===== src/rtl/rnn_matvec.sv =====
// rnn_matvec: column-at-a-time matrix-vector product out[c] = sat16(sum_r x[r]*W[r][c]).
// Define RNN_MATVEC_RELU_EN to clamp negative results to zero on the output.
module rnn_matvec #(
  parameter int N_IN  = 2,
  parameter int N_OUT = 4,
  parameter int ACC_W = 40
) (
  input  logic               clk,
  input  logic               rst,
  input  logic               start,
  output logic               busy,
  output logic               done,
  output logic               x_rd_en,
  output logic [7:0]         x_idx,
  input  logic signed [15:0] x_data,
  output logic               w_rd_en,
  output logic [7:0]         w_row,
  output logic [7:0]         w_col,
  input  logic signed [15:0] w_data,
  output logic               out_valid,
  output logic [7:0]         out_idx,
  output logic signed [15:0] out_data,
  input  logic               out_ready
);

  localparam logic [1:0] IDLE = 2'd0;
  localparam logic [1:0] RUN  = 2'd1;
  localparam logic [1:0] LAST = 2'd2;
  localparam logic [1:0] OUT  = 2'd3;

  localparam logic [7:0] R_LAST = 8'(N_IN - 1);
  localparam logic [7:0] C_LAST = 8'(N_OUT - 1);

  function automatic logic signed [15:0] sat16(input logic signed [ACC_W-1:0] v);
    logic signed [ACC_W-1:0] hi;
    logic signed [ACC_W-1:0] lo;
    hi = ACC_W'(32'sd32767);
    lo = ACC_W'(-32'sd32768);
    if (v > hi) begin
      return 16'sh7fff;
    end else if (v < lo) begin
      return 16'sh8000;
    end else begin
      return v[15:0];
    end
  endfunction

  function automatic logic signed [15:0] out_value(input logic signed [ACC_W-1:0] v);
    logic signed [15:0] s;
    s = sat16(v);
`ifdef RNN_MATVEC_RELU_EN
    return s[15] ? 16'sd0 : s;
`else
    return s;
`endif
  endfunction

  logic [1:0]               state_r, state_s;
  logic [7:0]               r_r, r_s;
  logic [7:0]               c_r, c_s;
  logic signed [ACC_W-1:0]  acc_r, acc_s;
  logic                     busy_r, busy_s;
  logic                     done_r, done_s;
  logic                     rd_en_r, rd_en_s;
  logic                     pend_r;
  logic                     out_valid_r, out_valid_s;
  logic [7:0]               out_idx_r, out_idx_s;
  logic signed [15:0]       out_data_r, out_data_s;
  logic signed [31:0]       prod_s;
  logic signed [ACC_W-1:0]  acc_sum_s;

  assign prod_s    = 32'(x_data) * 32'(w_data);
  assign acc_sum_s = acc_r + ACC_W'(prod_s);

  // Next-state and next-output decode; read data is folded in the cycle after its request.
  always_comb begin
    state_s     = state_r;
    r_s         = r_r;
    c_s         = c_r;
    acc_s       = acc_r;
    busy_s      = busy_r;
    done_s      = 1'b0;
    rd_en_s     = 1'b0;
    out_valid_s = out_valid_r;
    out_idx_s   = out_idx_r;
    out_data_s  = out_data_r;
    case (state_r)
      IDLE: begin
        if (start) begin
          state_s = RUN;
          r_s     = 8'd0;
          c_s     = 8'd0;
          acc_s   = {ACC_W{1'b0}};
          busy_s  = 1'b1;
          rd_en_s = 1'b1;
        end else begin
          state_s = IDLE;
        end
      end
      RUN: begin
        if (pend_r) begin
          acc_s = acc_sum_s;
        end else begin
          acc_s = acc_r;
        end
        if (r_r == R_LAST) begin
          state_s = LAST;
        end else begin
          r_s     = r_r + 8'd1;
          rd_en_s = 1'b1;
        end
      end
      LAST: begin
        acc_s       = acc_sum_s;
        out_data_s  = out_value(acc_sum_s);
        out_idx_s   = c_r;
        out_valid_s = 1'b1;
        state_s     = OUT;
      end
      OUT: begin
        if (out_ready) begin
          out_valid_s = 1'b0;
          if (c_r == C_LAST) begin
            state_s = IDLE;
            busy_s  = 1'b0;
            done_s  = 1'b1;
          end else begin
            c_s     = c_r + 8'd1;
            r_s     = 8'd0;
            acc_s   = {ACC_W{1'b0}};
            rd_en_s = 1'b1;
            state_s = RUN;
          end
        end else begin
          state_s = OUT;
        end
      end
      default: begin
        state_s     = IDLE;
        busy_s      = 1'b0;
        out_valid_s = 1'b0;
      end
    endcase
  end

  // State and output registers with synchronous reset.
  always_ff @(posedge clk) begin
    if (rst) begin
      state_r     <= IDLE;
      r_r         <= 8'd0;
      c_r         <= 8'd0;
      acc_r       <= {ACC_W{1'b0}};
      busy_r      <= 1'b0;
      done_r      <= 1'b0;
      rd_en_r     <= 1'b0;
      pend_r      <= 1'b0;
      out_valid_r <= 1'b0;
      out_idx_r   <= 8'd0;
      out_data_r  <= 16'sd0;
    end else begin
      state_r     <= state_s;
      r_r         <= r_s;
      c_r         <= c_s;
      acc_r       <= acc_s;
      busy_r      <= busy_s;
      done_r      <= done_s;
      rd_en_r     <= rd_en_s;
      pend_r      <= rd_en_r;
      out_valid_r <= out_valid_s;
      out_idx_r   <= out_idx_s;
      out_data_r  <= out_data_s;
    end
  end

  assign busy      = busy_r;
  assign done      = done_r;
  assign x_rd_en   = rd_en_r;
  assign w_rd_en   = rd_en_r;
  assign x_idx     = r_r;
  assign w_row     = r_r;
  assign w_col     = c_r;
  assign out_valid = out_valid_r;
  assign out_idx   = out_idx_r;
  assign out_data  = out_data_r;

endmodule


===== config.mk =====
export PLATFORM = ihp-sg13g2
export DESIGN_NAME = rnn_matvec
export DESIGN_NICKNAME = d
export VERILOG_FILES = /design/src/rtl/rnn_matvec.sv
export SDC_FILE = /design/constraint.sdc
export NUM_CORES = 1
export LEC_CHECK = 0
export ABC_CLOCK_PERIOD_IN_PS = 13600
export BUFFER_PORTS_ARGS = -buffer_cell sg13g2_buf_2
export CORE_MARGIN = 35
export CORE_UTILIZATION = 50
export CTS_CLUSTER_DIAMETER = 80
export DETAILED_ROUTE_END_ITERATION = 10
export HOLD_SLACK_MARGIN = 0.05
export PLACE_DENSITY = 0.71
export SYNTH_ARGS = -nofsm -noshare
export SYNTH_HDL_FRONTEND = slang
export SYNTH_SLANG_ARGS = --single-unit

===== constraint.sdc =====
create_clock -name clk -period 13.6 [get_ports clk]
set_input_delay 0.68 -clock clk [delete_from_list [all_inputs] [get_ports clk]]
set_output_delay 0.68 -clock clk [all_outputs]
set_load 0.01 [all_outputs]

==> run_results.csv, run 1 <==
group,metric,value,unit
floorplan,core_area,0.08356,sq mm
synthesis,syn-mean-instance-area,11.10,sq um
synthesis,synthTopCellsByArea,"xnor2_1, dfrbpq_1, nand2_1, o21ai_1, xor2_1",
drt,route.metal4.wl,5054,um
floorplan,taps,0,
placed_design,dp_hpwl,76110,um
placed_design,finalWeightedCongestion,0.4837,
floorplan,die_w,361.3,um
final_layout,num-fill-cells,5327,
floorplan,start_util,50.76,%
clocking,postCtsResizedCells,0,
worst_setup_path,required,13690,ps
synthesis,yosysUniqueCellTypes,40,
outcome,status,"complete, but fails checks",
worst_setup_path,reg2reg_depth,29,
clocking,clock_latency,220,ps
grt,grt_pass1_vias,22911,
synthesis,post-synth-top-count-cell,"nand2_1",
worst_setup_path,crit_top_cell,"o21ai_1",
hold_path,hold_path.class,"flip-flop to flip-flop",
clocking,clkTransAtPathRegs,30,ps
outcome,failed_checks,"max-fanout violations",
clocking,cts_buffers,17,
timing,post-route-period-util,46.90,%
clocking,htree_levels,4,
worst_setup_path,cp-start-kind,"input pin",
synthesis,netlist.area_leader.share,16.56,%
synthesis,yosys_warnings,1,
grt,gr-usage-all-layers,8.727,%
drt,avgRoutedWirePerCell,23.88,um
clocking,max-clock-path-buffers,2,
synthesis,yosysTopAreaCell,"xnor2_1",
final_layout,fin_area,0.04155,sq mm
worst_setup_path,path_max_fanout,8,
synthesis,syn_inst,3823,
grt,grt-ovfl-total,0,
floorplan,die-area,0.1305,sq mm
timing,fin_skew,14.09,ps
clocking,cts_tree,"built",
clocking,holdBufCountCts,0,
flow_run,max-cap-violations,0,
timing,finalHoldViolations,0,
drt,drtAntennaViolNets,0,
grt,grt_max_degree,17,
timing,relSlewSlack,76.77,%
drt,wl,91000,um
synthesis,synth_common_cells,"nand2_1, xnor2_1, o21ai_1, nor2_1, buf_1",
worst_setup_path,cp-end-kind,"flip-flop",
grt,grt_pass1_wl,143200,um
synthesis,ys_ff_latch,87,
synthesis,ys_seq_area_share,10.05,%
floorplan,core.rowCount,76,
final_layout,drive_above_1_share,3.491,%
final_layout,syn_to_final_growth,-2.045,%
final_layout,ff_latch_area,0.004262,sq mm
timing,setup_viol,0,
worst_setup_path,worst_path_max_delay_cell,"o21ai_1",
grt,antenna_found_initial,0,
drt,drc,0,
drt,dr.pass1.iters,5,
placed_design,port_buffers,88,
timing,fmax,0.1568,GHz
drt,num_vias,24604,
final_layout,nNetsFinal,3839,
final_layout,multi_input_area,0.03245,sq mm
synthesis,syn-cell-area,0.04242,sq mm
worst_setup_path,cp.arrival,6470,ps
timing,maxSlewViolCount,0,
timing,tightest_slew,582.5,ps
final_layout,antenna_cells,0,
clocking,postCtsSetupBuffers,0,
hold_path,min_path_cells,2,
timing,fin_tns_setup,0,ps
drt,wl_metal3,38280,um
drt,vias_per_cell,6.458,
floorplan,die_h,361.3,um
clocking,clock-sinks,87,
clocking,clock-root-buffer,"buf_16",
synthesis,synth_ff_type,"dfrbpq_1",
worst_setup_path,crit_type,"input pin to flip-flop",
timing,drv_fanout,1,
worst_setup_path,slowest_delay,350,ps
drt,metal2_length,47530,um
timing,rsz0062_at_grt,"false",
floorplan,pin_count,89,
timing,period_needed,6379,ps
placed_design,placed_area,0.04073,sq mm
drt,drt-initial-drc-count,1560,
[flip-flops by register name (all words and copies together) (netlist names)]
register,cells
busy,1
out_valid,1
done,1
state_r,2
out_idx,8
pend_r,1
out_data,16
w_row,8
acc_r,40
w_col,8
w_rd_en,1
[cell families (layout without fill, tap and decap cells)]
group / after synthesis / count (layout) / synth area share [%]
muxes: 29 / 29 / 1.241
buffers and inverters: 602 / 503 / 13.44
DFF: 87 / 87 / 10.05
and+or+nand+nor: 1517 / 1517 / 30.56
other: 1 / 87 / 0.01711
AOI/OAI and AO/OA: 944 / 944 / 22.69
xor gates and xnor gates: 643 / 643 / 22.01
[layer usage]
layer   GRT usage, %  share of wire, %
Metal5       0.03617              0.15
Metal3         13.41                42
Metal2         22.10                52
Metal4        0.2161               5.6
[path summary, 6_finish.rpt]
kind	from	end	slack (ps)
max	w_data[2]	out_data[11]	7220
min	out_idx[4]	out_idx[4]	300
max reg2reg	acc_r[16]	out_data[11]	8110
min reg2reg	out_idx[4]	out_idx[4]	300
[worst max-delay path: cells and delay by family]
family | cells | cell delay (ps)
AO/OA/AOI/OAI | 17 | 2500
XOR/XNOR | 2 | 440
buffers and inverters | 6 | 1080
multiplexers | 1 | 210
AND/OR/NAND/NOR | 9 | 1550
[layout make-up]
cell class,count,share of cell area (%)
inverter,129,1.690
timing repair buffer,348,6.463
clock inverter,9,0.1179
multi-input combinational,3133,78.10
sequential,87,10.26
tie,87,1.520
clock buffer,17,1.856
[stage by stage]
step	util, %	cells	setup slack [ps]	hold slack (ps)
5_1_grt	49.72	3810	6687	306.9
3_3_place_gp	48.74	3784	7164	285.7
6_report	49.72	3810	7221	295.5
4_1_cts	49.72	3810	7317	292.8
2_1_floorplan	-	3909	8498	287.6
3_5_place_dp	48.74	3784	7063	290.3
[cell usage in the layout, fill, tap and decap left out, types with 102 or more instances in the layout]
cell / synthesis / routed
xor2_1: 159 / 159
xnor2_1: 484 / 484
nand3_1: 114 / 114
nand2b_1: 102 / 102
a21oi_1: 224 / 224
buf_1: 298 / 260
nand2_1: 505 / 505
a22oi_1: 146 / 146
and2_1: 111 / 111
o21ai_1: 392 / 392
a21o_1: 106 / 106
inv_1: 129 / 138
nor2_1: 303 / 303
Power of run 1 is not shown: default switching activity piles up to over one toggle a cycle in this logic, so the estimate is an artifact.
==> run 2: changes to the inputs <==
--- a/config.mk
+++ b/config.mk
@@ -5,7 +5,8 @@
 export SDC_FILE = /design/constraint.sdc
 export NUM_CORES = 1
 export LEC_CHECK = 0
-export ABC_CLOCK_PERIOD_IN_PS = 13600
+export ABC_AREA = 1
+export ABC_CLOCK_PERIOD_IN_PS = 6200
 export BUFFER_PORTS_ARGS = -buffer_cell sg13g2_buf_2
 export CORE_MARGIN = 35
 export CORE_UTILIZATION = 50
==> constraint.sdc (replaced) <==
create_clock -name clk -period 6.2 [get_ports clk]
set_input_delay 0.31 -clock clk [delete_from_list [all_inputs] [get_ports clk]]
set_output_delay 0.31 -clock clk [all_outputs]
set_load 0.01 [all_outputs]
==> run 2 against run 1 <==
- the run still ends with max-fanout violations unresolved
- critical path depth stayed put
- final area is 17% lower
- sequential share of layout area is 2.1 points higher
- first-iteration DRC count is 44% lower
- count of clock-buffer cells in the layout stayed put
- utilization is 3.0 points higher
- non-clock buffer count is 156 lower
- highest routed layer unchanged
==> run_results.csv, run 2 <==
group,metric,value,unit
floorplan,die_h,329.3,um
worst_setup_path,cp.depth,35,
timing,period_needed,5100,ps
grt,antenna_found_initial,0,
drt,num_vias,18052,
worst_setup_path,worst-path-buf-inv,8,
synthesis,yosys_warnings,1,
synthesis,ys_ff_latch,87,
grt,grt_pass1_wl,107000,um
worst_setup_path,required,6370,ps
drt,metal2_length,35880,um
final_layout,layout_commonest_cell,"nand2_1",
clocking,htree_levels,4,
grt,grt_pass1_vias,17567,
synthesis,synth_common_cells,"nand2_1, xnor2_1, inv_1, a21oi_1, xor2_1",
final_layout,final_cell_count_no_fill,3227,
worst_setup_path,cp.arrival,5270,ps
drt,drtAntennaViolNets,0,
drt,avgRoutedWirePerCell,20.54,um
worst_setup_path,crit_top_cell,"xnor2_1",
synthesis,yosysUniqueCellTypes,34,
worst_setup_path,critPathTopFamily,"XOR/XNOR gates",
clocking,clkTransAtPathRegs,30,ps
outcome,status,"complete, but fails checks",
placed_design,dp_slack,874.3,ps
synthesis,netlist.area_leader.share,18.35,%
timing,maxSlewViolCount,0,
drt,drt-initial-drc-count,868,
synthesis,syn-cell-area,0.03362,sq mm
timing,fin_skew,5.781,ps
worst_setup_path,crit_type,"input pin to flip-flop",
timing,finalHoldViolations,0,
clocking,cts_tree,"built",
worst_setup_path,reg2reg_depth,52,
drt,wl_metal3,27690,um
floorplan,die_w,329.3,um
final_layout,ff_latch_area,0.004262,sq mm
worst_setup_path,worst_path_max_delay_cell,"nand3_1",
hold_path,hold_path.class,"input pin to flip-flop",
placed_design,finalWeightedCongestion,0.5169,
flow_run,max-cap-violations,0,
drt,drc,0,
drt,wl,66270,um
grt,gr-usage-all-layers,7.899,%
floorplan,taps,0,
final_layout,drive_above_1_share,8.336,%
synthesis,post-synth-top-count-cell,"nand2_1",
worst_setup_path,crit_end,"out_data[5]",
timing,drv_fanout,1,
final_layout,num-fill-cells,4075,
synthesis,synth_ff_type,"dfrbpq_1",
timing,setup_viol,0,
clocking,postCtsSetupBuffers,0,
worst_setup_path,cp-end-kind,"flip-flop",
clocking,postCtsResizedCells,0,
hold_path,hold_start,"out_ready",
worst_setup_path,worstReg2RegStart,"acc_r[3]",
worst_setup_path,crit_start,"w_data[5]",
final_layout,antenna_cells,0,
clocking,max-clock-path-buffers,2,
worst_setup_path,cp-start-kind,"input pin",
worst_setup_path,reg2reg_slack,1740,ps
synthesis,syn_inst,3060,
timing,rsz0062_at_grt,"false",
timing,relSlewSlack,80.88,%
placed_design,placed_cells,3201,
worst_setup_path,path_max_fanout,8,
timing,fin_tns_setup,0,ps
worst_setup_path,slowest_delay,330,ps
timing,fmax,0.1961,GHz
synthesis,ys_seq_area_share,12.68,%
clocking,clock-root-buffer,"buf_8",
placed_design,dp_hpwl,57650,um
floorplan,start_util,51.21,%
floorplan,die-area,0.1084,sq mm
final_layout,syn_to_final_growth,2.887,%
clocking,clock-sinks,87,
final_layout,largest_reg_flops,40,
outcome,failed_checks,"max-fanout violations",
clocking,cts_buffers,17,
grt,grt-ovfl-total,0,
grt,grt_max_degree,17,
synthesis,synthTopCellsByArea,"xnor2_1, nand2_1, dfrbpq_1, xor2_1, a21oi_1",
synthesis,yosysTopAreaCell,"xnor2_1",
placed_design,port_buffers,88,
final_layout,top_register,"acc_r",
drt,route.metal4.wl,2693,um
floorplan,core.rowCount,67,
timing,setup_slack,1100,ps
floorplan,core_area,0.06565,sq mm
floorplan,pin_count,89,
final_layout,nNetsFinal,3256,
final_layout,final_cell_mix,"nand2_1, xnor2_1, inv_1",
timing,post-route-period-util,82.25,%
drt,vias_per_cell,5.594,
synthesis,syn-mean-instance-area,10.99,sq um
drt,dr.pass1.iters,5,
worst_setup_path,r2r_end,"out_data[5]",
timing,tightest_slew,479.4,ps
final_layout,multi_input_area,0.02556,sq mm
clocking,holdBufCountCts,0,
clocking,clock_latency,290,ps
run 2: tightest hold or removal path, delay by kind of cell:
kind,cells,cell delay (ps)
AND/OR/NAND/NOR,1,60
buffers and inverters,2,130
run 2: kinds of logic (layout without fill, tap and decap cells):
family          count (synthesis)  after routing  synth area share (%)
simple gates                 1425           1425                 35.01
xor+xnor                      665            665                 28.71
buf+inv                       457            538                 11.27
compound gates                425            425                 12.31
flops                          87             87                 12.68
other cells                     1             87               0.02159
run 2: final cells by class:
type	instances	area share (%)
clock inverters	9	0.1416
repair buffers	192	4.490
multi-input cells	2515	73.90
flip-flops and latches	87	12.32
inverters	320	5.156
tie cells	87	1.825
clock buffers	17	2.166
run 2: through the flow:
step	hold slack, ps	cell area [sq um]	util, %
final	245.4	34590	52.69
after CTS	233.5	34590	52.69
after detailed placement	289.5	33790	51.48
after global placement	283.0	33790	51.48
after floorplan	289.1	34240	-
after global routing	233.8	34590	52.69
run 2: how the worst min path moves through the flow:
stage	end	slack, ps	cells past startpoint
finish	done	250	3
global route	done	230	3
CTS	done	230	3
detailed placement	out_idx[0]	290	2
global placement	pend_r	280	1
floorplan	acc_r[1]	290	2
run 2: per-layer routing:
| metal | up-vias | GRT usage (%) | part of all wire, % |
|---|---|---|---|
| Metal2 | 7853 | 20.02 | 54 |
| Metal4 | 10 | 0.1987 | 4.1 |
| Metal1 | 9704 | - | - |
| Metal5 | - | 0 | 0.017 |
| Metal3 | 485 | 12.16 | 42 |
Power of run 2 is left out for the same reason.
